This run uses the ASAP7 PDK with modified .lib files. The gates' delay, capacitance and power values were changed, so the results differ from those of the original ASAP7. The other PDK files (.lef, .gds, wire RC) are unchanged.

## src/rtl/cpu_pkg.sv

```systemverilog
// -----------------------------------------------------------------------------
// cpu_pkg
// Shared definitions for the accumulator CPU: opcode encodings (also used as
// ALU function codes), accumulator source selects and PC jump source selects.
// Imported by cpu_alu, cpu_datapath and the controller.
// -----------------------------------------------------------------------------
package cpu_pkg;

  localparam int INSTR_W = 8;
  localparam int OPC_W   = 4;
  localparam int OPND_W  = 4;
  localparam int NUM_REGS = 16;

  // Opcodes. ADD/SUB/NOR/SHFL/SHFR double as ALU function codes; every other
  // code makes the ALU pass the accumulator through unchanged.
  typedef enum logic [OPC_W-1:0] {
    NOP  = 4'b0000,
    ADD  = 4'b0001,
    SUB  = 4'b0010,
    NOR  = 4'b0011,
    LDR  = 4'b0100,  // ACC <= R[opnd]
    STR  = 4'b0101,  // R[opnd] <= ACC
    JMPI = 4'b0110,  // PC <= imm
    JMPR = 4'b0111,  // PC <= R[opnd]
    JZ   = 4'b1000,
    JC   = 4'b1001,
    SHFL = 4'b1011,
    SHFR = 4'b1100,
    LDI  = 4'b1101,  // ACC <= imm
    HALT = 4'b1111
  } opcode_e;

  // Accumulator source select.
  typedef enum logic [1:0] {
    ACC_ALU  = 2'b00,
    ACC_REG  = 2'b01,
    ACC_IMM  = 2'b10,
    ACC_HOLD = 2'b11
  } sel_acc_e;

  // Jump source select.
  localparam logic PC_SRC_REG = 1'b0;
  localparam logic PC_SRC_IMM = 1'b1;

endpackage

```

## src/rtl/cpu_alu.sv

```systemverilog
// -----------------------------------------------------------------------------
// cpu_alu
// Purely combinational ALU. a is the register-file operand, b the accumulator.
// Ports:
//   a, b    in  DATA_W : operands
//   SelALU  in  4      : function code (opcode encoding)
//   result  out DATA_W : result, truncated to DATA_W
//   cout    out 1      : carry (ADD), borrow (SUB) or shifted-out bit
// -----------------------------------------------------------------------------
module cpu_alu
  import cpu_pkg::*;
#(
  parameter int DATA_W = 8
) (
  input  logic [DATA_W-1:0] a,
  input  logic [DATA_W-1:0] b,
  input  logic [OPC_W-1:0]  SelALU,
  output logic [DATA_W-1:0] result,
  output logic              cout
);

  // One bit wider so the carry out of the add is kept.
  logic [DATA_W:0] sum;
  assign sum = {1'b0, a} + {1'b0, b};

  // NOTE: every output gets a default before the case so no path leaves it
  // unassigned; otherwise synthesis infers a latch.
  always_comb begin
    result = b;
    cout   = 1'b0;
    case (opcode_e'(SelALU))
      ADD: begin
        result = sum[DATA_W-1:0];
        cout   = sum[DATA_W];
      end
      SUB: begin
        result = a - b;
        cout   = (a < b);
      end
      NOR: begin
        result = ~(a | b);
      end
      SHFR: begin
        result = b >> 1;
        cout   = b[0];
      end
      SHFL: begin
        result = b << 1;
        cout   = b[DATA_W-1];
      end
      default: ;
    endcase
  end

endmodule

```

## src/rtl/cpu_datapath.sv

```systemverilog
// -----------------------------------------------------------------------------
// cpu_datapath
// Execution datapath of the accumulator CPU: PC, IR, ACC, carry flag, a
// 16-entry register file and the ALU. Driven by controller strobes; returns
// Opcode, Z and C to the controller.
// Ports:
//   Clk, CLB      : rising-edge clock, asynchronous active-low clear
//   Instr  in 8   : instruction at address PC (opcode [7:4], operand [3:0])
//   PC     out    : program counter / instruction-memory address
//   LoadIR, IncPC, SelPC, LoadPC, LoadReg, LoadAcc, SelAcc, SelALU : strobes
//   Opcode out 4  : IR[7:4]
//   Z, C   out 1  : accumulator zero, carry/borrow
//   Acc    out    : accumulator value
// -----------------------------------------------------------------------------
module cpu_datapath
  import cpu_pkg::*;
#(
  parameter int DATA_W = 8,
  parameter int PC_W   = 8
) (
  input  logic               Clk,
  input  logic               CLB,
  input  logic [INSTR_W-1:0] Instr,
  output logic [PC_W-1:0]    PC,
  input  logic               LoadIR,
  input  logic               IncPC,
  input  logic               SelPC,
  input  logic               LoadPC,
  input  logic               LoadReg,
  input  logic               LoadAcc,
  input  logic [1:0]         SelAcc,
  input  logic [OPC_W-1:0]   SelALU,
  output logic [OPC_W-1:0]   Opcode,
  output logic               Z,
  output logic               C,
  output logic [DATA_W-1:0]  Acc
);

  logic [PC_W-1:0]    pc_q,  pc_d;
  logic [INSTR_W-1:0] ir_q,  ir_d;
  logic [DATA_W-1:0]  acc_q, acc_d;
  logic               c_q,   c_d;
  logic [DATA_W-1:0]  rf_q [NUM_REGS];
  logic [DATA_W-1:0]  rf_d [NUM_REGS];

  // All operand uses come from the current IR, so a LoadIR in the same cycle
  // as a register/accumulator write only affects the following cycle.
  logic [OPND_W-1:0] opnd;
  logic [DATA_W-1:0] rd_data;
  logic [DATA_W-1:0] alu_result;
  logic              alu_cout;

  assign opnd    = ir_q[OPND_W-1:0];
  assign rd_data = rf_q[opnd];

  cpu_alu #(.DATA_W(DATA_W)) u_alu (
    .a      (rd_data),
    .b      (acc_q),
    .SelALU (SelALU),
    .result (alu_result),
    .cout   (alu_cout)
  );

  always_comb begin
    pc_d  = pc_q;
    ir_d  = ir_q;
    acc_d = acc_q;
    c_d   = c_q;
    rf_d  = rf_q;

    // Jump beats increment.
    if (LoadPC) begin
      pc_d = (SelPC == PC_SRC_IMM) ? PC_W'(opnd) : PC_W'(rd_data);
    end else if (IncPC) begin
      pc_d = pc_q + PC_W'(1);
    end

    if (LoadIR) begin
      ir_d = Instr;
    end

    // Register write takes the old ACC even if ACC is loaded this cycle.
    if (LoadReg) begin
      rf_d[opnd] = acc_q;
    end

    // Only an ALU load touches the carry flag.
    if (LoadAcc) begin
      case (sel_acc_e'(SelAcc))
        ACC_ALU: begin
          acc_d = alu_result;
          c_d   = alu_cout;
        end
        ACC_REG: acc_d = rd_data;
        ACC_IMM: acc_d = DATA_W'(opnd);
        default: ;
      endcase
    end
  end

  // NOTE: state is updated with non-blocking assignments so every flop
  // samples the pre-edge values regardless of statement order.
  always_ff @(posedge Clk or negedge CLB) begin
    if (!CLB) begin
      pc_q  <= '0;
      ir_q  <= '0;
      acc_q <= '0;
      c_q   <= 1'b0;
      // NOTE: the register file is cleared on reset because the CPU
      // architecture defines R[i] = 0 after clear; this keeps it in flops
      // rather than a RAM macro, which is fine at 16 entries.
      for (int i = 0; i < NUM_REGS; i++) begin
        rf_q[i] <= '0;
      end
    end else begin
      pc_q  <= pc_d;
      ir_q  <= ir_d;
      acc_q <= acc_d;
      c_q   <= c_d;
      rf_q  <= rf_d;
    end
  end

  assign PC     = pc_q;
  assign Opcode = ir_q[INSTR_W-1:INSTR_W-OPC_W];
  assign Acc    = acc_q;
  assign Z      = (acc_q == '0);
  assign C      = c_q;

endmodule

```

## config.mk

```make
export PLATFORM = asap7
export DESIGN_NAME = cpu_datapath
export DESIGN_NICKNAME = d
export VERILOG_FILES = /design/src/rtl/cpu_pkg.sv /design/src/rtl/cpu_alu.sv /design/src/rtl/cpu_datapath.sv
export SDC_FILE = /design/constraint.sdc
export NUM_CORES = 1
export LEC_CHECK = 0
export BUFFER_PORTS_ARGS = -buffer_cell BUFx4_ASAP7_75t_R
export CAP_MARGIN = 20
export CORE_UTILIZATION = 40
export CORNER = TC
export DETAILED_ROUTE_END_ITERATION = 16
export PLACE_DENSITY_LB_ADDON = 0.08
export SYNTH_ARGS = -nofsm -noshare
export SYNTH_HDL_FRONTEND = slang
export SYNTH_SLANG_ARGS = --single-unit
export TC_NLDM_LIB_FILES = /design/modified/asap7sc7p5t_AO_RVT_TT_nldm_211120.lib /design/modified/asap7sc7p5t_INVBUF_RVT_TT_nldm_220122.lib /design/modified/asap7sc7p5t_OA_RVT_TT_nldm_211120.lib /design/modified/asap7sc7p5t_SIMPLE_RVT_TT_nldm_211120.lib /design/modified/asap7sc7p5t_SEQ_RVT_TT_nldm_220123.lib
```

## constraint.sdc

```tcl
# times in ps, capacitances in fF
create_clock -name Clk -period 741 [get_ports Clk]
set_input_delay 0 -clock Clk [delete_from_list [all_inputs] [get_ports Clk]]
set_output_delay 0 -clock Clk [all_outputs]
set_load 10 [all_outputs]
```

## asap7_excerpts/config.mk

```make
# Excerpt of asap7/config.mk
# A value set with ?= is a default, which the design's own settings replace.
export DONT_USE_CELLS          = *x1p*_ASAP7* *xp*_ASAP7*
export DONT_USE_CELLS          += SDF* ICG*
export IO_PLACER_H             ?= M4
export IO_PLACER_V             ?= M5
export PLACE_DENSITY ?= 0.60
export MIN_ROUTING_LAYER       ?= M2
export MIN_CLK_ROUTING_LAYER   ?= M4
export MAX_ROUTING_LAYER       ?= M7
```

## asap7_excerpts/tech.lef

```lef
# Excerpt of asap7/lef/asap7_tech_1x_201209.lef
LAYER M1
  TYPE ROUTING ;
  DIRECTION VERTICAL ;
  PITCH 0.036 ;
  WIDTH 0.018 ;
END M1
LAYER M2
  TYPE ROUTING ;
  DIRECTION HORIZONTAL ;
  WIDTH 0.018 ;
  PITCH 0.045 0.036 ;
END M2
LAYER M3
  TYPE ROUTING ;
  DIRECTION VERTICAL ;
  PITCH 0.036 ;
  WIDTH 0.018 ;
END M3
LAYER M4
  TYPE ROUTING ;
  DIRECTION HORIZONTAL ;
  PITCH 0.048 ;
  WIDTH 0.024 ;
END M4
LAYER M5
  TYPE ROUTING ;
  DIRECTION VERTICAL ;
  PITCH 0.048 ;
  WIDTH 0.024 ;
END M5
LAYER M6
  TYPE ROUTING ;
  DIRECTION HORIZONTAL ;
  PITCH 0.064 ;
  WIDTH 0.032 ;
END M6
LAYER M7
  TYPE ROUTING ;
  DIRECTION VERTICAL ;
  PITCH 0.064 ;
  WIDTH 0.032 ;
  TYPE ROUTING ;
  DIRECTION VERTICAL ;
END M7
# Excerpt of asap7/lef/asap7sc7p5t_28_R_1x_220121a.lef
SITE asap7sc7p5t
  CLASS CORE ;
  SIZE 0.054 BY 0.270 ;
END asap7sc7p5t
```

## asap7_excerpts/setRC.tcl

```tcl
# Excerpt of asap7/setRC.tcl
# Resistance in kohm and capacitance in fF, per um of wire. Final timing uses extracted values instead.
set_layer_rc -layer M2 -resistance 4.62311E-02 -capacitance 1.84542E-01
set_layer_rc -layer M3 -resistance 3.63251E-02 -capacitance 1.53955E-01
set_layer_rc -layer M4 -resistance 2.03083E-02 -capacitance 1.89434E-01
set_layer_rc -layer M5 -resistance 1.93005E-02 -capacitance 1.71593E-01
set_layer_rc -layer M6 -resistance 1.18619E-02 -capacitance 1.76146E-01
set_layer_rc -layer M7 -resistance 1.25311E-02 -capacitance 1.47030E-01
set_wire_rc -signal -resistance 3.23151E-02 -capacitance 1.73323E-01
set_wire_rc -clock -resistance 5.13971E-02 -capacitance 1.44549E-01
```

## asap7_excerpts/modified/cells.lib

```liberty
/* modified .lib: these are not the original PDK's values */
/* An excerpt, not the whole library; the values are the modified ones that the flow read. It holds,
   for a selection of cell families, the type with the most instances after synthesis of the first
   run. It also covers part of the worst setup path after layout of the first run. Delay tables are
   given for some arcs of that path, cut to the rows and columns near its slews and loads. Where
   several tables fit an arc's edges, the slowest sets its delay; tables that set no delay on this
   path are left out. The other tables are samples, cut to their first index points. Units and
   nominal conditions, the same in each file, are given once. Everything else is left out. */
/* /design/modified/asap7sc7p5t_AO_RVT_TT_nldm_211120.lib (modified) */
library (asap7sc7p5t_AO_RVT_TT_nldm_211120) {
  delay_model : table_lookup;
  capacitive_load_unit (1,ff);
  leakage_power_unit : "1pW";
  time_unit : "1ps";
  voltage_unit : "1V";
  nom_voltage : 0.7;
  lu_table_template (delay_template_7x7_x1) {
    variable_1 : input_net_transition;
    variable_2 : total_output_net_capacitance;
  }
  cell (AO21x1_ASAP7_75t_R) {
    area : 0.08748;
    leakage_power () {
      value : 80.0798;
    }
    pin (Y) {
      direction : output;
      function : "(A1 * A2) + (B)";
    }
    pin (A1) {
      direction : input;
      capacitance : 0.539344;
      rise_capacitance : 0.539344;
      fall_capacitance : 0.531055;
    }
    pin (A2) {
      direction : input;
      capacitance : 0.552919;
      rise_capacitance : 0.552919;
      fall_capacitance : 0.552522;
    }
    pin (B) {
      direction : input;
      capacitance : 0.553615;
      rise_capacitance : 0.547575;
      fall_capacitance : 0.553615;
    }
  }
  cell (AO221x1_ASAP7_75t_R) {
    area : 0.1458;
    pin (Y) {
      direction : output;
      function : "(A1 * A2) + (B1 * B2) + (C)";
      timing () {
        related_pin : "A2";
        timing_sense : positive_unate;
        timing_type : combinational;
        when : "(A1 * !B1 * !B2 * !C)";
        cell_rise (delay_template_7x7_x1) {
          index_1 ("10, 20");
          index_2 ("0.72, 1.44");
          values ( \
            "27.5369, 31.2684", \
            "29.8215, 33.5578" \
          );
        }
      }
    }
    pin (A1) {
      direction : input;
      capacitance : 0.457753;
      rise_capacitance : 0.450973;
      fall_capacitance : 0.457753;
    }
    pin (A2) {
      direction : input;
      capacitance : 0.424478;
      rise_capacitance : 0.42233;
      fall_capacitance : 0.424478;
    }
    pin (B1) {
      direction : input;
      capacitance : 0.502301;
      rise_capacitance : 0.502116;
      fall_capacitance : 0.502301;
    }
    pin (B2) {
      direction : input;
      capacitance : 0.470405;
      rise_capacitance : 0.470405;
      fall_capacitance : 0.465023;
    }
    pin (C) {
      direction : input;
      capacitance : 0.467208;
      rise_capacitance : 0.460994;
      fall_capacitance : 0.467208;
    }
  }
}
/* /design/modified/asap7sc7p5t_INVBUF_RVT_TT_nldm_220122.lib (modified) */
library (asap7sc7p5t_INVBUF_RVT_TT_nldm_211120) {
  lu_table_template (delay_template_7x7_x1) {
    variable_1 : input_net_transition;
    variable_2 : total_output_net_capacitance;
  }
  cell (BUFx2_ASAP7_75t_R) {
    area : 0.0729;
    leakage_power () {
      value : 129.605;
    }
    pin (Y) {
      direction : output;
      function : "A";
    }
    pin (A) {
      direction : input;
      capacitance : 0.395366;
      rise_capacitance : 0.395366;
      fall_capacitance : 0.39533;
    }
  }
  cell (BUFx6f_ASAP7_75t_R) {
    area : 0.1458;
    pin (Y) {
      direction : output;
      function : "A";
      timing () {
        related_pin : "A";
        timing_sense : positive_unate;
        timing_type : combinational;
        cell_rise (delay_template_7x7_x1) {
          index_1 ("20, 40");
          index_2 ("92.16, 184.32");
          values ( \
            "54.7833, 96.6838", \
            "58.3465, 100.25" \
          );
        }
      }
    }
    pin (A) {
      direction : input;
      capacitance : 0.890124;
      rise_capacitance : 0.889251;
      fall_capacitance : 0.890124;
    }
  }
  cell (INVx1_ASAP7_75t_R) {
    area : 0.04374;
    leakage_power () {
      value : 27.6258;
    }
    pin (Y) {
      direction : output;
      function : "!A";
      timing () {
        related_pin : "A";
        timing_sense : negative_unate;
        timing_type : combinational;
        cell_rise (delay_template_7x7_x1) {
          index_1 ("10, 20, 40");
          index_2 ("1.44, 2.88");
          values ( \
            "11.4997, 17.1398", \
            "15.1159, 20.953", \
            "20.4916, 27.9537" \
          );
        }
      }
    }
    pin (A) {
      direction : input;
      capacitance : 0.632327;
      rise_capacitance : 0.632327;
      fall_capacitance : 0.63204;
    }
  }
}
/* /design/modified/asap7sc7p5t_OA_RVT_TT_nldm_211120.lib (modified) */
library (asap7sc7p5t_OA_RVT_TT_nldm_211120) {
  lu_table_template (delay_template_7x7_x1) {
    variable_1 : input_net_transition;
    variable_2 : total_output_net_capacitance;
  }
  power_lut_template (power_template_7x7_x1) {
    variable_1 : input_transition_time;
    variable_2 : total_output_net_capacitance;
  }
  cell (OA21x2_ASAP7_75t_R) {
    area : 0.10206;
    leakage_power () {
      value : 151.149;
    }
    pin (Y) {
      direction : output;
      function : "(A1 * B) + (A2 * B)";
      timing () {
        related_pin : "A1";
        timing_sense : positive_unate;
        timing_type : combinational;
        cell_fall (delay_template_7x7_x1) {
          index_1 ("10, 20, 40");
          index_2 ("1.44, 2.88");
          values ( \
            "29.3867, 33.4545", \
            "32.3393, 36.4023", \
            "37.7194, 41.8107" \
          );
        }
      }
      internal_power () {
        related_pin : "B";
        when : "(!A1 * A2)";
        rise_power (power_template_7x7_x1) {
          index_1 ("5, 10, 20");
          index_2 ("1.44, 2.88, 5.76");
          values ( \
            "0.147604, 0.154736, 0.161973", \
            "0.144457, 0.151375, 0.158796", \
            "0.140901, 0.144103, 0.152164" \
          );
        }
      }
    }
    pin (A1) {
      direction : input;
      capacitance : 0.576871;
      rise_capacitance : 0.569031;
      fall_capacitance : 0.576871;
    }
    pin (A2) {
      direction : input;
      capacitance : 0.608287;
      rise_capacitance : 0.607281;
      fall_capacitance : 0.608287;
    }
    pin (B) {
      direction : input;
      capacitance : 0.59556;
      rise_capacitance : 0.59556;
      fall_capacitance : 0.587715;
    }
  }
}
/* /design/modified/asap7sc7p5t_SIMPLE_RVT_TT_nldm_211120.lib (modified) */
library (asap7sc7p5t_SIMPLE_RVT_TT_nldm_211120) {
  lu_table_template (delay_template_7x7_x1) {
    variable_1 : input_net_transition;
    variable_2 : total_output_net_capacitance;
  }
  power_lut_template (power_template_7x7_x1) {
    variable_1 : input_transition_time;
    variable_2 : total_output_net_capacitance;
  }
  cell (AND2x2_ASAP7_75t_R) {
    area : 0.08748;
    leakage_power () {
      value : 118.331;
    }
    pin (Y) {
      direction : output;
      function : "(A * B)";
    }
    pin (A) {
      direction : input;
      capacitance : 0.44466;
      rise_capacitance : 0.44466;
      fall_capacitance : 0.432495;
    }
    pin (B) {
      direction : input;
      capacitance : 0.484216;
      rise_capacitance : 0.483943;
      fall_capacitance : 0.484216;
    }
  }
  cell (AND5x1_ASAP7_75t_R) {
    area : 0.11664;
    pin (Y) {
      direction : output;
      function : "(A * B * C * D * E)";
      timing () {
        related_pin : "C";
        timing_sense : positive_unate;
        timing_type : combinational;
        cell_rise (delay_template_7x7_x1) {
          index_1 ("5, 10");
          index_2 ("5.76, 11.52");
          values ( \
            "69.0609, 96.5904", \
            "70.3755, 97.9172" \
          );
        }
      }
    }
    pin (A) {
      direction : input;
      capacitance : 0.474218;
      rise_capacitance : 0.47246;
      fall_capacitance : 0.474218;
    }
    pin (B) {
      direction : input;
      capacitance : 0.430249;
      rise_capacitance : 0.430249;
      fall_capacitance : 0.420422;
    }
    pin (C) {
      direction : input;
      capacitance : 0.429395;
      rise_capacitance : 0.429395;
      fall_capacitance : 0.418495;
    }
    pin (D) {
      direction : input;
      capacitance : 0.430719;
      rise_capacitance : 0.430719;
      fall_capacitance : 0.418846;
    }
    pin (E) {
      direction : input;
      capacitance : 0.464622;
      rise_capacitance : 0.464622;
      fall_capacitance : 0.451826;
    }
  }
  cell (MAJx2_ASAP7_75t_R) {
    area : 0.13122;
    leakage_power () {
      value : 161.246;
    }
    pin (Y) {
      direction : output;
      function : "(A * B) + (A * C) + (B * C)";
      timing () {
        related_pin : "B";
        timing_sense : positive_unate;
        timing_type : combinational;
        when : "(!A * C)";
        cell_rise (delay_template_7x7_x1) {
          index_1 ("20, 40, 80");
          index_2 ("1.44, 2.88");
          values ( \
            "32.4514, 36.6265", \
            "39.0378, 43.1225", \
            "48.0509, 52.3449" \
          );
        }
      }
    }
    pin (A) {
      direction : input;
      capacitance : 0.537856;
      rise_capacitance : 0.537529;
      fall_capacitance : 0.537856;
    }
    pin (B) {
      direction : input;
      capacitance : 1.01494;
      rise_capacitance : 1.00689;
      fall_capacitance : 1.01494;
    }
    pin (C) {
      direction : input;
      capacitance : 0.863109;
      rise_capacitance : 0.863109;
      fall_capacitance : 0.86236;
    }
  }
  cell (NAND2x1_ASAP7_75t_R) {
    area : 0.08748;
    leakage_power () {
      value : 62.0401;
    }
    pin (Y) {
      direction : output;
      function : "(!A) + (!B)";
      timing () {
        related_pin : "A";
        timing_sense : negative_unate;
        timing_type : combinational;
        cell_fall (delay_template_7x7_x1) {
          index_1 ("80, 160");
          index_2 ("0.72, 1.44, 2.88");
          values ( \
            "11.2368, 14.1539, 18.744", \
            "13.1748, 17.3104, 23.7499" \
          );
        }
      }
      internal_power () {
        related_pin : "B";
        rise_power (power_template_7x7_x1) {
          index_1 ("5, 10");
          index_2 ("0.72, 1.44, 2.88");
          values ( \
            "0.170628, 0.177415, 0.182912", \
            "0.163915, 0.169233, 0.175384" \
          );
        }
      }
    }
    pin (A) {
      direction : input;
      capacitance : 0.881263;
      rise_capacitance : 0.881263;
      fall_capacitance : 0.849034;
    }
    pin (B) {
      direction : input;
      capacitance : 0.881395;
      rise_capacitance : 0.88007;
      fall_capacitance : 0.881395;
    }
  }
  cell (NOR2x1_ASAP7_75t_R) {
    area : 0.08748;
    leakage_power () {
      value : 37.7489;
    }
    pin (Y) {
      direction : output;
      function : "(!A * !B)";
      timing () {
        related_pin : "A";
        timing_sense : negative_unate;
        timing_type : combinational;
        cell_rise (delay_template_7x7_x1) {
          index_1 ("5, 10");
          index_2 ("0.72, 1.44");
          values ( \
            "7.50189, 9.76969", \
            "8.71725, 11.003" \
          );
        }
      }
    }
    pin (A) {
      direction : input;
      capacitance : 0.961306;
      rise_capacitance : 0.925193;
      fall_capacitance : 0.961306;
    }
    pin (B) {
      direction : input;
      capacitance : 0.976493;
      rise_capacitance : 0.976493;
      fall_capacitance : 0.974122;
    }
  }
  cell (OR3x1_ASAP7_75t_R) {
    area : 0.08748;
    leakage_power () {
      value : 79.0292;
    }
    pin (Y) {
      direction : output;
      function : "(A) + (B) + (C)";
      timing () {
        related_pin : "B";
        timing_sense : positive_unate;
        timing_type : combinational;
        cell_rise (delay_template_7x7_x1) {
          index_1 ("10, 20, 40, 80");
          index_2 ("0.72, 1.44");
          values ( \
            "10.7392, 12.8565", \
            "12.8315, 14.9635", \
            "15.696, 17.8493", \
            "19.5249, 21.6962" \
          );
        }
      }
    }
    pin (A) {
      direction : input;
      capacitance : 0.467292;
      rise_capacitance : 0.467292;
      fall_capacitance : 0.465635;
    }
    pin (B) {
      direction : input;
      capacitance : 0.436919;
      rise_capacitance : 0.427977;
      fall_capacitance : 0.436919;
    }
    pin (C) {
      direction : input;
      capacitance : 0.437145;
      rise_capacitance : 0.427369;
      fall_capacitance : 0.437145;
    }
  }
  cell (TIEHIx1_ASAP7_75t_R) {
    area : 0.04374;
    leakage_power () {
      value : 0.42088;
    }
    pin (H) {
      direction : output;
      function : "1";
    }
  }
  cell (XNOR2x1_ASAP7_75t_R) {
    area : 0.17496;
    pin (Y) {
      direction : output;
      function : "(A * B) + (!A * !B)";
      timing () {
        related_pin : "B";
        timing_sense : positive_unate;
        timing_type : combinational;
        when : "A";
        cell_rise (delay_template_7x7_x1) {
          index_1 ("20, 40, 80");
          index_2 ("0.72, 1.44, 2.88");
          values ( \
            "26.0248, 28.3376, 32.3978", \
            "30.2802, 32.6944, 36.8797", \
            "36.7865, 39.2892, 43.5379" \
          );
        }
      }
    }
    pin (A) {
      direction : input;
      capacitance : 1.398;
      rise_capacitance : 1.36745;
      fall_capacitance : 1.398;
    }
    pin (B) {
      direction : input;
      capacitance : 1.39504;
      rise_capacitance : 1.385;
      fall_capacitance : 1.39504;
    }
  }
  cell (XNOR2x2_ASAP7_75t_R) {
    area : 0.16038;
    leakage_power () {
      value : 106.442;
    }
    pin (Y) {
      direction : output;
      function : "(A * B) + (!A * !B)";
    }
    pin (A) {
      direction : input;
      capacitance : 0.894843;
      rise_capacitance : 0.890922;
      fall_capacitance : 0.894843;
    }
    pin (B) {
      direction : input;
      capacitance : 0.86512;
      rise_capacitance : 0.86512;
      fall_capacitance : 0.768908;
    }
  }
}
/* /design/modified/asap7sc7p5t_SEQ_RVT_TT_nldm_220123.lib (modified) */
library (asap7sc7p5t_SEQ_RVT_TT_nldm_220123) {
  lu_table_template (delay_template_7x7) {
    variable_1 : input_net_transition;
    variable_2 : total_output_net_capacitance;
  }
  power_lut_template (passive_power_template_7x1) {
    variable_1 : input_transition_time;
  }
  cell (DFFASRHQNx1_ASAP7_75t_R) {
    area : 0.37908;
    leakage_power () {
      value : 193.332;
    }
    pin (QN) {
      direction : output;
      function : "IQN";
      timing () {
        related_pin : "CLK";
        timing_sense : non_unate;
        timing_type : rising_edge;
        cell_rise (delay_template_7x7) {
          index_1 ("10, 20");
          index_2 ("1.44, 2.88");
          values ( \
            "49.4663, 56.7208", \
            "52.3331, 59.5798" \
          );
        }
      }
    }
    pin (CLK) {
      direction : input;
      capacitance : 0.435125;
      rise_capacitance : 0.435125;
      fall_capacitance : 0.43343;
      internal_power () {
        when : "(!D * !RESETN * !SETN * !QN)";
        rise_power (passive_power_template_7x1) {
          index_1 ("5, 10");
          values ( \
            "0.234972, 0.232415" \
          );
        }
      }
    }
    pin (D) {
      direction : input;
      capacitance : 0.527978;
      rise_capacitance : 0.527978;
      fall_capacitance : 0.52523;
    }
    pin (RESETN) {
      direction : input;
      capacitance : 0.695403;
      rise_capacitance : 0.695403;
      fall_capacitance : 0.693085;
    }
    pin (SETN) {
      direction : input;
      capacitance : 1.01468;
      rise_capacitance : 1.01261;
      fall_capacitance : 1.01468;
    }
    ff (IQN,IQNN) {
      clear : "!SETN";
      clocked_on : "CLK";
      next_state : "!D";
      preset : "!RESETN";
    }
  }
}
```

Results with the modified .lib:
Word level (Yosys, flattened, before mapping). Index checks and enable logic that the tools add are counted.

Register bits after elaboration: 153. Bits of input ports: 22. Word-level logic and storage cells: 56.

$add $sub $neg: 3. Order comparisons: 3. Equality and inequality tests: 8. Mux-type cells: 12. Bitwise gates (word level): 3. Reduce and logical (&&, ||, !) cells: 7.

Operators with widths (number): $bwmux 128 (1); $mux 8 (6); $pmux 8 s5 (1); $bmux 8 s4 (1); $demux 8 s4 (1); $pmux 8 s3 (1); $add 8x8->9 (1); $add 8x1->8 const B (1); $eq 4x2->1 const B (2); $eq 4x4->1 const B (2); $logic_not 8->1 (1); $lt 8x8->1 (1); $not 8->8 (1); $or 8x8->8 (1); $sub 8x8->8 (1); $ne 6x1->1 const B (1); $ge 5x5->1 const B (1); $lt 5x1->1 const B (1); $not 4->5 (1); $eq 4x1->1 const B (1); $pmux 1 s4 (1); $reduce_and 3->1 (1); $reduce_bool 3->1 (1); $eq 2x1->1 const B (1); other kinds (5) (5).

Longest topological paths before layout. Gate-level depths: netlist of the first run.

Word-level depth: 8. Gate-level depth with buffers: 19.

Modules after synthesis. From an unflattened synthesis of the first run, not the netlist that was laid out.

Cells, all modules: 1032. Area, all modules: 140.507 um^2.

By module, submodules not included: cpu_datapath (instances 1, cells each 863, area an instance 122.734 um^2); cpu_alu (instances 1, cells each 169, area an instance 17.773 um^2).

Worst setup path before layout of the first run. Ideal clock, no wire load.

Path kind: reg-to-reg. Start point: register ir_q[0]. End point: register acc_q[7], in the netlist Acc[7]. Library setup time: 18.4 ps. Arrival: 514.5 ps. Data required time: 722.6 ps. Path slack: 208.1 ps. Stages on the path, launching flop included: 17. Path buffers: 2. Clock period less this slack: 532.9 ps. Cell sequence: DFFASRHQNx1 > BUFx2 > AND2x2 > OA211x2 > AO21x1 > OA21x2 > AO21x1 > BUFx2 > INVx1 > FAx1 > FAx1 > MAJx2 > OR3x1 > AND5x1 > XNOR2x1 > AO221x1 > OA211x2.

Longest elaborated chain between the ends: 8. Elaborated cells on any way between the ends: 10. Those cells by class: add/sub: 2; mux: 5; bitwise: 3.

RTL lines: start: declaration (line cpu_datapath.sv:40) `logic [INSTR_W-1:0] ir_q, ir_d;`; start signal: assignment (line cpu_datapath.sv:117) `ir_q <= ir_d;`; $not 4->5 (implied by the code) (*) (line cpu_datapath.sv:54) `assign rd_data = rf_q[opnd];`; $bmux 8 s4 (*) (line cpu_datapath.sv:54); $mux 8 (implied by the code) (*) (2 in series) (line cpu_datapath.sv:54); parallel branches: the longest is 3 deep, another holds $sub 8x8->8; $pmux 8 s3 (*) (line cpu_datapath.sv:89) `case (sel_acc_e'(SelAcc))`; end signal: assignment (line cpu_datapath.sv:107) `acc_q <= '0;`; end signal: assignment (line cpu_datapath.sv:118) `acc_q <= acc_d;`; end: declaration (line cpu_datapath.sv:41) `logic [DATA_W-1:0] acc_q, acc_d;`.

Mark *: on every way between the ends. The select of a mux whose other input is x is not followed. A chain may end at the register's enable or synchronous reset.

Worst setup path in the final report of the first run.
Start point: register ir_q[1]. End point: register acc_q[7], in the netlist Acc[7].

Same word-level chain as after synthesis.

Use of the excerpt's cells after synthesis of the first run.
Instances and area: NAND2x1 (number 178, area of all instances 15.571 um^2); DFFASRHQNx1 (number 153, area of all instances 57.999 um^2); OA21x2 (number 153, area of all instances 15.615 um^2); INVx1 (number 94, area of all instances 4.112 um^2); AO21x1 (number 82, area of all instances 7.173 um^2); BUFx2 (number 79, area of all instances 5.759 um^2); OR3x1 (number 30, area of all instances 2.624 um^2); AND2x2 (number 29, area of all instances 2.537 um^2); NOR2x1 (number 25, area of all instances 2.187 um^2); XNOR2x2 (number 15, area of all instances 2.406 um^2); AO221x1 (number 12, area of all instances 1.750 um^2); MAJx2 (number 7, area of all instances 0.919 um^2); XNOR2x1 (number 3, area of all instances 0.525 um^2); BUFx6f (number 3, area of all instances 0.437 um^2); AND5x1 (number 2, area of all instances 0.233 um^2); TIEHIx1 (number 1, area of all instances 0.044 um^2); other types (26) (number 170, area of all instances 20.660 um^2); total (number 1036, area of all instances 140.551 um^2).

Cell delays on the worst setup path of the routed design of the first run. Loads are pin plus wire capacitance. Wire resistance can move a delay away from a plain table lookup.

Path kind: reg-to-reg. Clock arrival at the launching flip-flop: 50.7 ps.

Arcs: DFFASRHQNx1 (timing arc CLK to QN, edge in and out rise to rise, wire delay to the input 0.0 ps, input slew 10.5 ps, output load 1.55 fF, arc delay 50.2 ps, output arrival 100.8 ps); BUFx6f (timing arc A to Y, edge in and out rise to rise, wire delay to the input 0.1 ps, input slew 23.2 ps, output load 99.00 fF, arc delay 46.7 ps, output arrival 147.6 ps); NAND2x1 (timing arc A to Y, edge in and out rise to fall, wire delay to the input 20.8 ps, input slew 130.5 ps, output load 0.49 fF, arc delay 11.3 ps, output arrival 179.7 ps); OA211x2 (timing arc C to Y, edge in and out fall to fall, wire delay to the input 0.0 ps, input slew 13.4 ps, output load 1.81 fF, arc delay 47.8 ps, output arrival 227.5 ps); AO21x1 (timing arc B to Y, edge in and out fall to fall, wire delay to the input 0.1 ps, input slew 20.4 ps, output load 1.35 fF, arc delay 27.6 ps, output arrival 255.2 ps); OA21x2 (timing arc A1 to Y, edge in and out fall to fall, wire delay to the input 0.1 ps, input slew 14.3 ps, output load 0.64 fF, arc delay 28.4 ps, output arrival 283.7 ps); AO21x1 (timing arc B to Y, edge in and out fall to fall, wire delay to the input 0.0 ps, input slew 10.3 ps, output load 3.85 fF, arc delay 33.9 ps, output arrival 317.6 ps); INVx1 (timing arc A to Y, edge in and out fall to rise, wire delay to the input 0.3 ps, input slew 32.3 ps, output load 2.44 fF, arc delay 23.1 ps, output arrival 341.0 ps); FAx1 (timing arc B to CON, edge in and out rise to fall, wire delay to the input 0.2 ps, input slew 28.9 ps, output load 2.71 fF, arc delay 39.1 ps, output arrival 380.3 ps); FAx1 (timing arc CI to CON, edge in and out fall to rise, wire delay to the input 0.3 ps, input slew 64.6 ps, output load 2.12 fF, arc delay 54.2 ps, output arrival 434.8 ps); MAJx2 (timing arc B to Y, edge in and out rise to rise, wire delay to the input 0.2 ps, input slew 72.7 ps, output load 2.21 fF, arc delay 48.6 ps, output arrival 483.6 ps); OR3x1 (timing arc B to Y, edge in and out rise to rise, wire delay to the input 0.2 ps, input slew 20.1 ps, output load 0.48 fF, arc delay 12.1 ps, output arrival 495.9 ps); AND5x1 (timing arc C to Y, edge in and out rise to rise, wire delay to the input 0.0 ps, input slew 6.4 ps, output load 1.41 fF, arc delay 48.6 ps, output arrival 544.6 ps); XNOR2x1 (timing arc B to Y, edge in and out rise to rise, wire delay to the input 0.1 ps, input slew 25.9 ps, output load 0.69 fF, arc delay 27.2 ps, output arrival 571.8 ps); AO221x1 (timing arc A2 to Y, edge in and out rise to rise, wire delay to the input 0.1 ps, input slew 18.8 ps, output load 0.56 fF, arc delay 28.7 ps, output arrival 600.6 ps); OA211x2 (timing arc B to Y, edge in and out rise to rise, wire delay to the input 0.0 ps, input slew 12.7 ps, output load 0.60 fF, arc delay 30.9 ps, output arrival 631.5 ps).

Arrival: 631.5 ps. Data required time: 773.1 ps. Path slack: 141.6 ps.

Results with the modified .lib:
==> metrics.md, run 1 <==
| Metric | Value |
|---|---|
| Status | `finished, final reports clean` |
| Worst Hold End | `ir_q[2]` |
| Worst min path class | `input pin to flip-flop` |
| Core Box Area | `348 sq um` |
| Slowest cell on the critical path | `FAx1` |
| Pwr Density | `a little under 8000 nW/um^2` |
| Total GRT Usage | `10.1%` |
| Unique masters post-synth | `42` |
| M2 Routed Length | `1540 um` |
| R2R Path End | `Acc[7]` |
| Slew Limit Fails | `0` |
| Worst-path cell chain | `BUFx6f, NAND2x1, OA211x2, AO21x1, OA21x2, AO21x1, INVx1, FAx1, FAx1, MAJx2, OR3x1, AND5x1, XNOR2x1, AO221x1, OA211x2` |
| Largest net degree at the start of global routing | `121` |
| Final setup vio count | `0` |
| Reg-to-reg slack, setup | `142 ps` |
| Commonest cells after routing, fill and taps aside | `NAND2x1 (178), DFFASRHQNx1 (153), TIEHIx1 (153), OA21x2 (153), INVx1 (94)` |
| FF+latch count, synth | `153` |
| Vias in the first global route | `8976` |
| Post-Synthesis Cells | `1036` |
| # H-tree levels | `4` |
| Die ar. | `430 sq um` |
| Cell Count, Final, Fillers Out | `roughly 1.4k` |
| Placed Cells | `1292` |
| Slew HR | `31.3%` |
| Final net count | `about 1.2k` |
| IO Pins | `44` |
| Number of synthesis warnings | `1` |
| Share of cells above drive strength 1 | `34.0%` |
| Hold depth | `5` |
| Clock transition at path regs | `11 ps` |
| Hold path start | `Instr[2]` |
| Global route overflow | `0` |
| CTS Hold Bufs | `41` |
| Setup_tns | `0 ps` |
| R2R cell count | `15` |
| WL M3 | `about 1800 um` |
| First-pass GRT wire length | `5330 um` |
| First-iteration detailed-routing DRC count | `320` |
| Fmax | `approximately 1700 MHz` |
| P_leak | `80.0 nW` |
| Slew @ Worst Pin | `220 ps` |
| Critical path fanouts, max | `120` |
| Clock buffer depth | `2` |
| # rows | `between 60 and 70` |
| Crit path launch | `ir_q[1]` |
| I/O Buffers | `43` |
| CTS tree | `done` |
| Commonest non-fill, non-tap cell in the layout | `NAND2x1` |
| Mean Syn Cell Area | `0.136 sq um` |
| WP data arrival | `632 ps` |
| Total number of vias | `~10k` |
| Max_cap viols | `0` |
| Final hold vios | `0` |
| Worst setup path class | `flip-flop to flip-flop` |
| Initial Utilization | `40.4%` |
| Insertion delay to the later sink of the worst-skew pair | `53 ps` |
| Ant. Diodes | `0` |
| TritonCTS Sinks | `153` |
| Post-DP HPWL | `2330 um` |
| RSZ-0062 raised after global routing | `no` |
| Wirelength per Cell | `2.64 um` |
| Post-route minimum period | `599 ps` |
| Post-route cell area | `approximately 160 sq um` |
| Post-synthesis cell area | `~140 sq um` |
| CTS Buf Count | `17` |
| TritonRoute pass-1 iters | `6` |
| Post-DR vias/cell | `7.55` |
| Root buf cell | `BUFx4` |
| Post-DRT Antenna Nets | `0` |
| Area Growth Syn to Fin | `12.6%` |
| Die Wd | `20.7 um` |
| Die Ht | `20.7 um` |
| Delay of the slowest critical-path stage | `~54 ps` |
| Fill cells | `around 1.8k` |
| Clock skew | `between 5 and 6 ps` |
| Routed WL | `3600 um` |
| R2r startpoint | `ir_q[1]` |
| Period utilisation layout | `80.9%` |
| M4 WL post-DR | `230 um` |
| Final Wtd Congestion | `0.578` |
| Worst path required time | `773 ps` |
| VDD IR-drop max | `between 0.0015 and 0.002 V` |
| Area post-placement | `150 sq um` |
| Post-route DRC | `0` |
| Seq/Total Area, Yosys | `41.3%` |
| Post-CTS setup buffers | `0` |
| Startpoint types | `flip-flop` |
| Worst setup EP type | `flip-flop` |
routing by layer:
layer  GRT usage (%)  share of wire [%]
M4              2.10                6.4
M6                 0                  0
M5              1.37               0.95
M3              20.6                 50
M2              25.1                 43
M7                 0                  0
cells by family after synthesis:
logic type                 Yosys count  synth area share, %
AOI/OAI and AO/OA                  356                 27.7
xor gates and xnor gates            20                 2.31
adders and majority gates           10                 1.09
buffers and inverters              183                 7.87
DFF                                153                 41.3
other                                1               0.0311
and+or+nand+nor                    313                 19.8
state kept, by name (all words and copies together) (netlist names):
name / flops
PC: 8
ir_q: 8
rf_q: 128
C: 1
Acc: 8
power breakdown:
part           internal [W]  switching, W  total [W]
Clock              0.000112     0.0000937   0.000206
Sequential         0.000346     0.0000764   0.000423
Combinational      0.000312      0.000285   0.000598
Total              0.000771      0.000455    0.00123
cells in the mapped netlist, drive strengths merged:
cell type	n	area [sq um]
AND2	30	2.68
AND3	23	2.01
AND4	4	0.408
AND5	2	0.233
AO21	82	7.17
AO211	5	1.17
AO22	2	0.262
AO221	12	1.75
AO31	2	0.467
AO32	7	0.816
AO33	1	0.146
AOI21	8	0.933
AOI211	2	0.350
AOI22	2	0.292
AOI221	2	0.408
BUF	87	6.81
DFFASRHQN	153	58.0
FA	3	0.612
INV	96	4.26
MAJ	7	0.919
NAND2	178	15.6
NAND3	1	0.160
NOR2	25	2.19
OA21	153	15.6
OA211	58	6.77
OA222	5	0.875
OA31	1	0.219
OAI21	13	1.52
OAI22	1	0.146
OR2	11	0.962
OR3	30	2.62
OR4	9	0.919
TIEHI	1	0.0437
XNOR2	18	2.93
XOR2	2	0.321
worst max-delay path: cells and delay by family (launching register included):
family	cells	cell delay (ps)
flops	1	50
buf+inv	2	70
xor+xnor	1	27
simple gates	3	72
fa+ha+maj	3	142
compound gates	6	197
area by class of cell:
| class | count | area [sq um] | share of cell area (%) |
|---|---|---|---|
| clock inverter | 7 | 0.831 | 0.525 |
| inverter | 96 | 4.26 | 2.69 |
| clock buffer | 23 | 4.65 | 2.94 |
| sequential | 153 | 58.0 | 36.6 |
| timing repair buffer | 94 | 8.41 | 5.31 |
| tap | 138 | 4.02 | 2.54 |
| multi-input combinational | 699 | 71.4 | 45.1 |
| tie | 153 | 6.69 | 4.23 |
worst max-delay path by stage:
stage	to	slack [ps]
6_report	Acc[7]	142
5_1_grt	Acc[7]	128
4_1_cts	Acc[7]	149
3_5_place_dp	Acc[7]	146
3_3_place_gp	Acc[7]	155
2_1_floorplan	Acc[7]	208
metrics by stage:
stage	hold slack (ps)	setup WS, ps	utilization, %	power [W]
after global routing	0.343	128	45.5	0.00127
after global placement	25.0	155	43.0	0.00102
after CTS	0.132	149	45.5	0.00123
final	3.24	142	45.5	0.00123
after floorplan	-18.0	208	-	0.000939
after detailed placement	25.2	146	43.0	0.00102
Note: power is estimated with default switching activity, not from simulation.
==> run 2, diff against run 1 <==
==> constraint.sdc (replaced) <==
# times in ps, capacitances in fF
create_clock -name Clk -period 601 [get_ports Clk]
set_input_delay 0 -clock Clk [delete_from_list [all_inputs] [get_ports Clk]]
set_output_delay 0 -clock Clk [all_outputs]
set_load 10 [all_outputs]
Results with the modified .lib:
==> metrics.md, run 2 (synthesis gave the netlist of run 1 again) <==
| Metric | Value |
|---|---|
| Status | `finished, final reports clean` |
| Most flop-heavy register | `rf_q` |
| Cell Count, Final, Fillers Out | `between 1k and 1.5k` |
| Area Growth Syn to Fin | `14.0%` |
| Die ar. | `about 430 sq um` |
| Post-DR vias/cell | `around 7.5` |
| Global route overflow | `0` |
| Slew @ Worst Pin | `216 ps` |
| Slowest cell on the critical path | `FAx1` |
| Fin Hold WS | `2.42 ps` |
| Final Wtd Congestion | `between 0.5 and 0.6` |
| Sequential share of power | `33.9%` |
| IO Pins | `between 40 and 50` |
| WP depth | `15` |
| Routed WL | `between 3000 and 4000 um` |
| Worst setup path class | `flip-flop to flip-flop` |
| Net Sw Power | `0.000553 W` |
| Fill cells | `1818` |
| Core Box Area | `between 300 and 400 sq um` |
| Max FFs per register | `128` |
| Share of cells above drive strength 1 | `between 30% and 40%` |
| Area post-placement | `approximately 150 sq um` |
| Worst path required time | `644 ps` |
| Fmax | `1800 MHz` |
| I/O Buffers | `43` |
| Post-route minimum period | `between 500 and 600 ps` |
| Top delay family on crit path | `compound AO/OA/AOI/OAI gates` |
| Clock buffer depth | `2` |
| Multi-input combinational cell area | `slightly above 70 sq um` |
| Critical path fanouts, max | `17` |
| CTS tree | `done` |
| WP buf/inv | `2` |
| # rows | `69` |
| Commonest non-fill, non-tap cell in the layout | `NAND2x1` |
| Placed Cells | `1304` |
| Ant. Diodes | `0` |
| WL M3 | `1740 um` |
| RSZ-0062 raised after global routing | `no` |
| Final net count | `1257` |
| Pwr Density | `9540 nW/um^2` |
| Worst min path class | `input pin to flip-flop` |
| Post-route DRC | `0` |
| Delay of the slowest critical-path stage | `75 ps` |
| # H-tree levels | `4` |
| Wirelength per Cell | `2.53 um` |
| CTS Buf Count | `17` |
| Total GRT Usage | `about 9.9%` |
| Final setup vio count | `0` |
| VDD IR-drop max | `0.00218 V` |
| Clock transition at path regs | `10 ps` |
| Worst-path cell chain | `BUFx3, INVx2, AND2x2, AO32x1, OA21x2, NOR2x1, OR2x2, FAx1, FAx1, OA222x2, OA211x2, NAND2x1, OA211x2, OR3x1, OA21x2` |
| TritonRoute pass-1 iters | `4` |
| Die Wd | `20.7 um` |
| Largest net degree at the start of global routing | `90` |
| Total number of vias | `10.4k` |
| Combinational share of power | `48.7%` |
| Period utilisation layout | `92.3%` |
| Max_cap viols | `0` |
| Clock skew | `between 4 and 5 ps` |
| Vias in the first global route | `9062` |
| M2 Routed Length | `around 1500 um` |
| Slew Limit Fails | `0` |
| Slew HR | `32.5%` |
| Switch share | `36.2%` |
| Final hold vios | `0` |
| Post-DRT Antenna Nets | `0` |
| First-iteration detailed-routing DRC count | `230` |
| Startpoint types | `flip-flop` |
| Post-CTS setup buffers | `0` |
| TritonCTS Sinks | `153` |
| Initial Utilization | `40.4%` |
| R2R cell count | `15` |
| Post-route cell area | `160 sq um` |
| Insertion delay to the later sink of the worst-skew pair | `52 ps` |
| WP data arrival | `approximately 600 ps` |
| First-pass GRT wire length | `5280 um` |
| Root buf cell | `BUFx4` |
| Hold depth | `3` |
| Util after Layout | `46.0%` |
| Setup_tns | `0 ps` |
| M4 WL post-DR | `roughly 220 um` |
| Post-DP HPWL | `2380 um` |
| P_leak | `between 80 and 90 nW` |
| Worst setup EP type | `flip-flop` |
| Clk network pwr share | `17.3%` |
| Commonest cells after routing, fill and taps aside | `NAND2x1 (178), DFFASRHQNx1 (153), TIEHIx1 (153), OA21x2 (153), INVx1 (94)` |
| Seq. cell area | `58.0 sq um` |
| CTS Hold Bufs | `46` |
| Die Ht | `20.7 um` |
| Internal Power | `0.000975 W` |
==> run 2: worst paths after layout <==
check                      startpoint        end  slack [ps]
max                           ir_q[0]     Acc[2]          46
min                             IncPC      PC[0]           2
max reg2reg                   ir_q[0]     Acc[2]          46
min reg2reg                 rf_q[122]  rf_q[122]          53
max in group asynchronous         CLB   rf_q[21]         514
min in group asynchronous         CLB  rf_q[118]          11
==> run 2: metrics by stage <==
stage	setup slack, ps	power [W]
after floorplan	68.1	0.00116
after global placement	54.3	0.00126
after detailed placement	47.8	0.00126
after CTS	45.7	0.00153
after global routing	27.8	0.00158
final	46.2	0.00153
==> run 2: worst register-to-register path: stages (launching register included) <==
cell and delay [ps]:
DFFASRHQNx1 59, BUFx3 24, INVx2 34, AND2x2 43
AO32x1 31, OA21x2 29, NOR2x1 20, OR2x2 22
FAx1 38, FAx1 75, OA222x2 50, OA211x2 36
NAND2x1 7, OA211x2 39, OR3x1 21, OA21x2 19
==> run 2: area by class of cell <==
cell class / instances / share of cell area [%]
tie cells: 153 / 4.18
flip-flops and latches: 153 / 36.2
repair buffers: 112 / 6.25
inverters: 96 / 2.66
well taps: 138 / 2.51
clock inverters: 5 / 0.200
multi-input cells: 699 / 44.6
clock buffers: 26 / 3.39
==> run 2: per-layer routing <==
metal,vias to the layer above,part of all wire [%],global-route usage (%)
M1,3745,-,-
M2,6084,43,24.7
M3,557,50,20.0
M4,42,6.3,1.85
M5,0,1.4,1.91
M6,0,0,0
M7,-,0,0
==> run 2: power by group through the flow <==
stage               Combinational [W]  Clock [W]  Sequential, W
floorplan                    0.000662          0       0.000496
global placement             0.000737          0       0.000523
detailed placement           0.000739          0       0.000521
CTS                          0.000746   0.000268       0.000519
global route                 0.000780   0.000277       0.000526
finish                       0.000745   0.000265       0.000519
==> run 3, diff against run 2 <==
--- a/config.mk
+++ b/config.mk
@@ -10,6 +10,7 @@
 export CORE_UTILIZATION = 40
 export CORNER = TC
 export DETAILED_ROUTE_END_ITERATION = 16
+export GPL_ROUTABILITY_DRIVEN = 0
 export PLACE_DENSITY_LB_ADDON = 0.08
 export SYNTH_ARGS = -nofsm -noshare
 export SYNTH_HDL_FRONTEND = slang
==> constraint.sdc (replaced) <==
# times in ps, capacitances in fF
create_clock -name Clk -period 505 [get_ports Clk]
set_input_delay 0 -clock Clk [delete_from_list [all_inputs] [get_ports Clk]]
set_output_delay 0 -clock Clk [all_outputs]
set_load 10 [all_outputs]
Results with the modified .lib:
==> metrics.md, run 3 (synthesis gave the netlist of run 1 again) <==
| Metric | Value |
|---|---|
| Root buf cell | `BUFx4` |
| Initial Utilization | `about two fifths` |
| Setup_tns | `-0.110 ps` |
| Insertion delay to the later sink of the worst-skew pair | `between 50 and 60 ps` |
| Max_cap viols | `0` |
| Most flop-heavy register | `rf_q` |
| Post-DP HPWL | `2530 um` |
| Worst path required time | `539 ps` |
| Startpoint types | `flip-flop` |
| Worst setup EP type | `flip-flop` |
| Top delay family on crit path | `compound AO/OA/AOI/OAI gates` |
| Final worst slack | `-0.110 ps` |
| Wirelength per Cell | `2.59 um` |
| VDD IR-drop max | `0.00263 V` |
| IO Pins | `44` |
| M4 WL post-DR | `approximately 230 um` |
| Worst-path cell chain | `AND2x4, OA211x2, AO21x1, OA21x2, AO21x1, INVx2, FAx1, FAx1, OA222x2, OA211x2, NAND2x1, OA211x2, OR3x1, OA21x2` |
| Delay of the slowest critical-path stage | `67 ps` |
| Slew HR | `28.8%` |
| Die Wd | `20.7 um` |
| Period utilisation layout | `100%` |
| Combinational share of power | `roughly 50%` |
| WL M3 | `about 1800 um` |
| Net Sw Power | `0.000705 W` |
| Routed WL | `3670 um` |
| Switch share | `38.5%` |
| I/O Buffers | `43` |
| Worst setup path class | `flip-flop to flip-flop` |
| # rows | `a little under 70` |
| Most frequent CP cell | `OA211x2` |
| Critical path fanouts, max | `3` |
| Largest net degree at the start of global routing | `around 80` |
| M2 Routed Length | `1550 um` |
| Post-route DRC | `0` |
| Internal Power | `0.00113 W` |
| Pwr Density | `11200 nW/um^2` |
| Core Box Area | `between 300 and 400 sq um` |
| Slowest cell on the critical path | `FAx1` |
| Clock skew | `4.73 ps` |
| Slew Limit Fails | `0` |
| # H-tree levels | `4` |
| Max FFs per register | `128` |
| Worst min path class | `input pin to flip-flop` |
| Post-DR vias/cell | `7.42` |
| Violated checks | `negative setup slack` |
| Sequential share of power | `33.6%` |
| Clk network pwr share | `between 15 and 20%` |
| Final setup vio count | `1` |
| Status | `complete, but fails checks` |
| Global route overflow | `0` |
| CTS Buf Count | `17` |
| Clock transition at path regs | `between 10 and 15 ps` |
| Post-DRT Antenna Nets | `0` |
| Die ar. | `~430 sq um` |
| Slew @ Worst Pin | `between 200 and 250 ps` |
| Commonest non-fill, non-tap cell in the layout | `NAND2x1` |
| Vias in the first global route | `9308` |
| Final hold vios | `0` |
| Share of cells above drive strength 1 | `37.2%` |
| Pre-CTS setup slack | `-10.2 ps` |
| Total number of vias | `10.5k` |
| Post-route minimum period | `about 510 ps` |
| Fmax | `1980 MHz` |
| P_leak | `85.3 nW` |
| Placed Cells | `1327` |
| Cell Count, Final, Fillers Out | `1419` |
| Commonest cells after routing, fill and taps aside | `NAND2x1 (178), DFFASRHQNx1 (153), TIEHIx1 (153), OA21x2 (153), INVx1 (91)` |
| TritonRoute pass-1 iters | `4` |
| WP data arrival | `539 ps` |
| Ant. Diodes | `0` |
| Area Growth Syn to Fin | `16.9%` |
| CTS tree | `done` |
| First-iteration detailed-routing DRC count | `308` |
| Die Ht | `roughly 21 um` |
| WP buf/inv | `1` |
| Clock buffer depth | `2` |
| RSZ-0062 raised after global routing | `yes` |
| Top layer in use | `M5` |
| First-pass GRT wire length | `5530 um` |
| Total GRT Usage | `10.4%` |
| TritonCTS Sinks | `153` |
| Final net count | `approximately 1.3k` |
-- run 3: cell types whose count changed in the layout (fill, tap and decap cells not counted), moves of 2 or more --
cell,previous run,this run
BUFx3,21,50
BUFx2,46,49
BUFx24,3,0
BUFx6f,7,4
CKINVDCx5p33,0,3
INVx1,94,91
INVx5,0,3
BUFx16f,0,2
INVx4,2,4
INVx8,0,2
-- run 3: final cells by class --
cell class | instances | area, sq um
Clock buffer | 17 | 3.37
Clock inverter | 15 | 2.67
Fill cell | 1870 | 184
Inverter | 96 | 4.30
Multi-Input combinational cell | 699 | 71.7
Sequential cell | 153 | 58.0
Tap cell | 138 | 4.02
Tie cell | 153 | 6.69
Timing Repair Buffer | 148 | 13.6
-- run 3: repair_timing --
| item | in CTS | in global routing |
|---|---|---|
| resized for setup | 0 | 1 |
| setup buffers | 3 | 6 |
| hold buffers | 47 | 2 |
| pin swaps | 1 | 6 |
| hold endpoints to repair | 97 | 5 |
| endpoints found under the setup margin | 3 | 3 |
-- run 3: tightest hold or removal path: cells and delay by family --
kind	cells	cell delay [ps]
compound gates	2	39
buf+inv	2	27
-- run 3: metal layers --
metal	vias up	GRT usage, %
M3	534	21.2
M4	60	2.17
M2	6118	25.6
M1	3818	-
M5	0	1.84
M7	-	0
M6	0	0
-- run 3: path summary, 6_finish.rpt --
check / from / to / slack (ps) / depth (start not counted)
max in group asynchronous: CLB / rf_q[102] / 404 / 8
min in group asynchronous: CLB / Acc[7] / 5 / 7
worst min-delay path: LoadAcc / Acc[0] / 4 / 4
worst max register to register: ir_q[0] / Acc[2] / -0.1 / 14
worst max-delay path: ir_q[0] / Acc[2] / -0.1 / 14
worst min register to register: rf_q[122] / rf_q[122] / 54 / 1
-- run 3: metrics by stage --
step | cell area [sq um] | utilization [%] | total power, W | hold WS [ps]
finish | 164 | 47.2 | 0.00183 | 3.78
global route | 164 | 47.2 | 0.00190 | 1.18
CTS | 163 | 46.8 | 0.00183 | 0.506
detailed placement | 153 | 44.0 | 0.00152 | 24.8
global placement | 153 | 44.0 | 0.00152 | 25.0
floorplan | 148 | - | 0.00138 | -18.0
-- run 3: power groups by stage --
stage / clock (W) / sequential (W) / combinational (W)
detailed placement: 0 / 0.000620 / 0.000900
finish: 0.000299 / 0.000616 / 0.000918
CTS: 0.000302 / 0.000616 / 0.000911
global placement: 0 / 0.000622 / 0.000897
global route: 0.000313 / 0.000625 / 0.000960
floorplan: 0 / 0.000590 / 0.000793
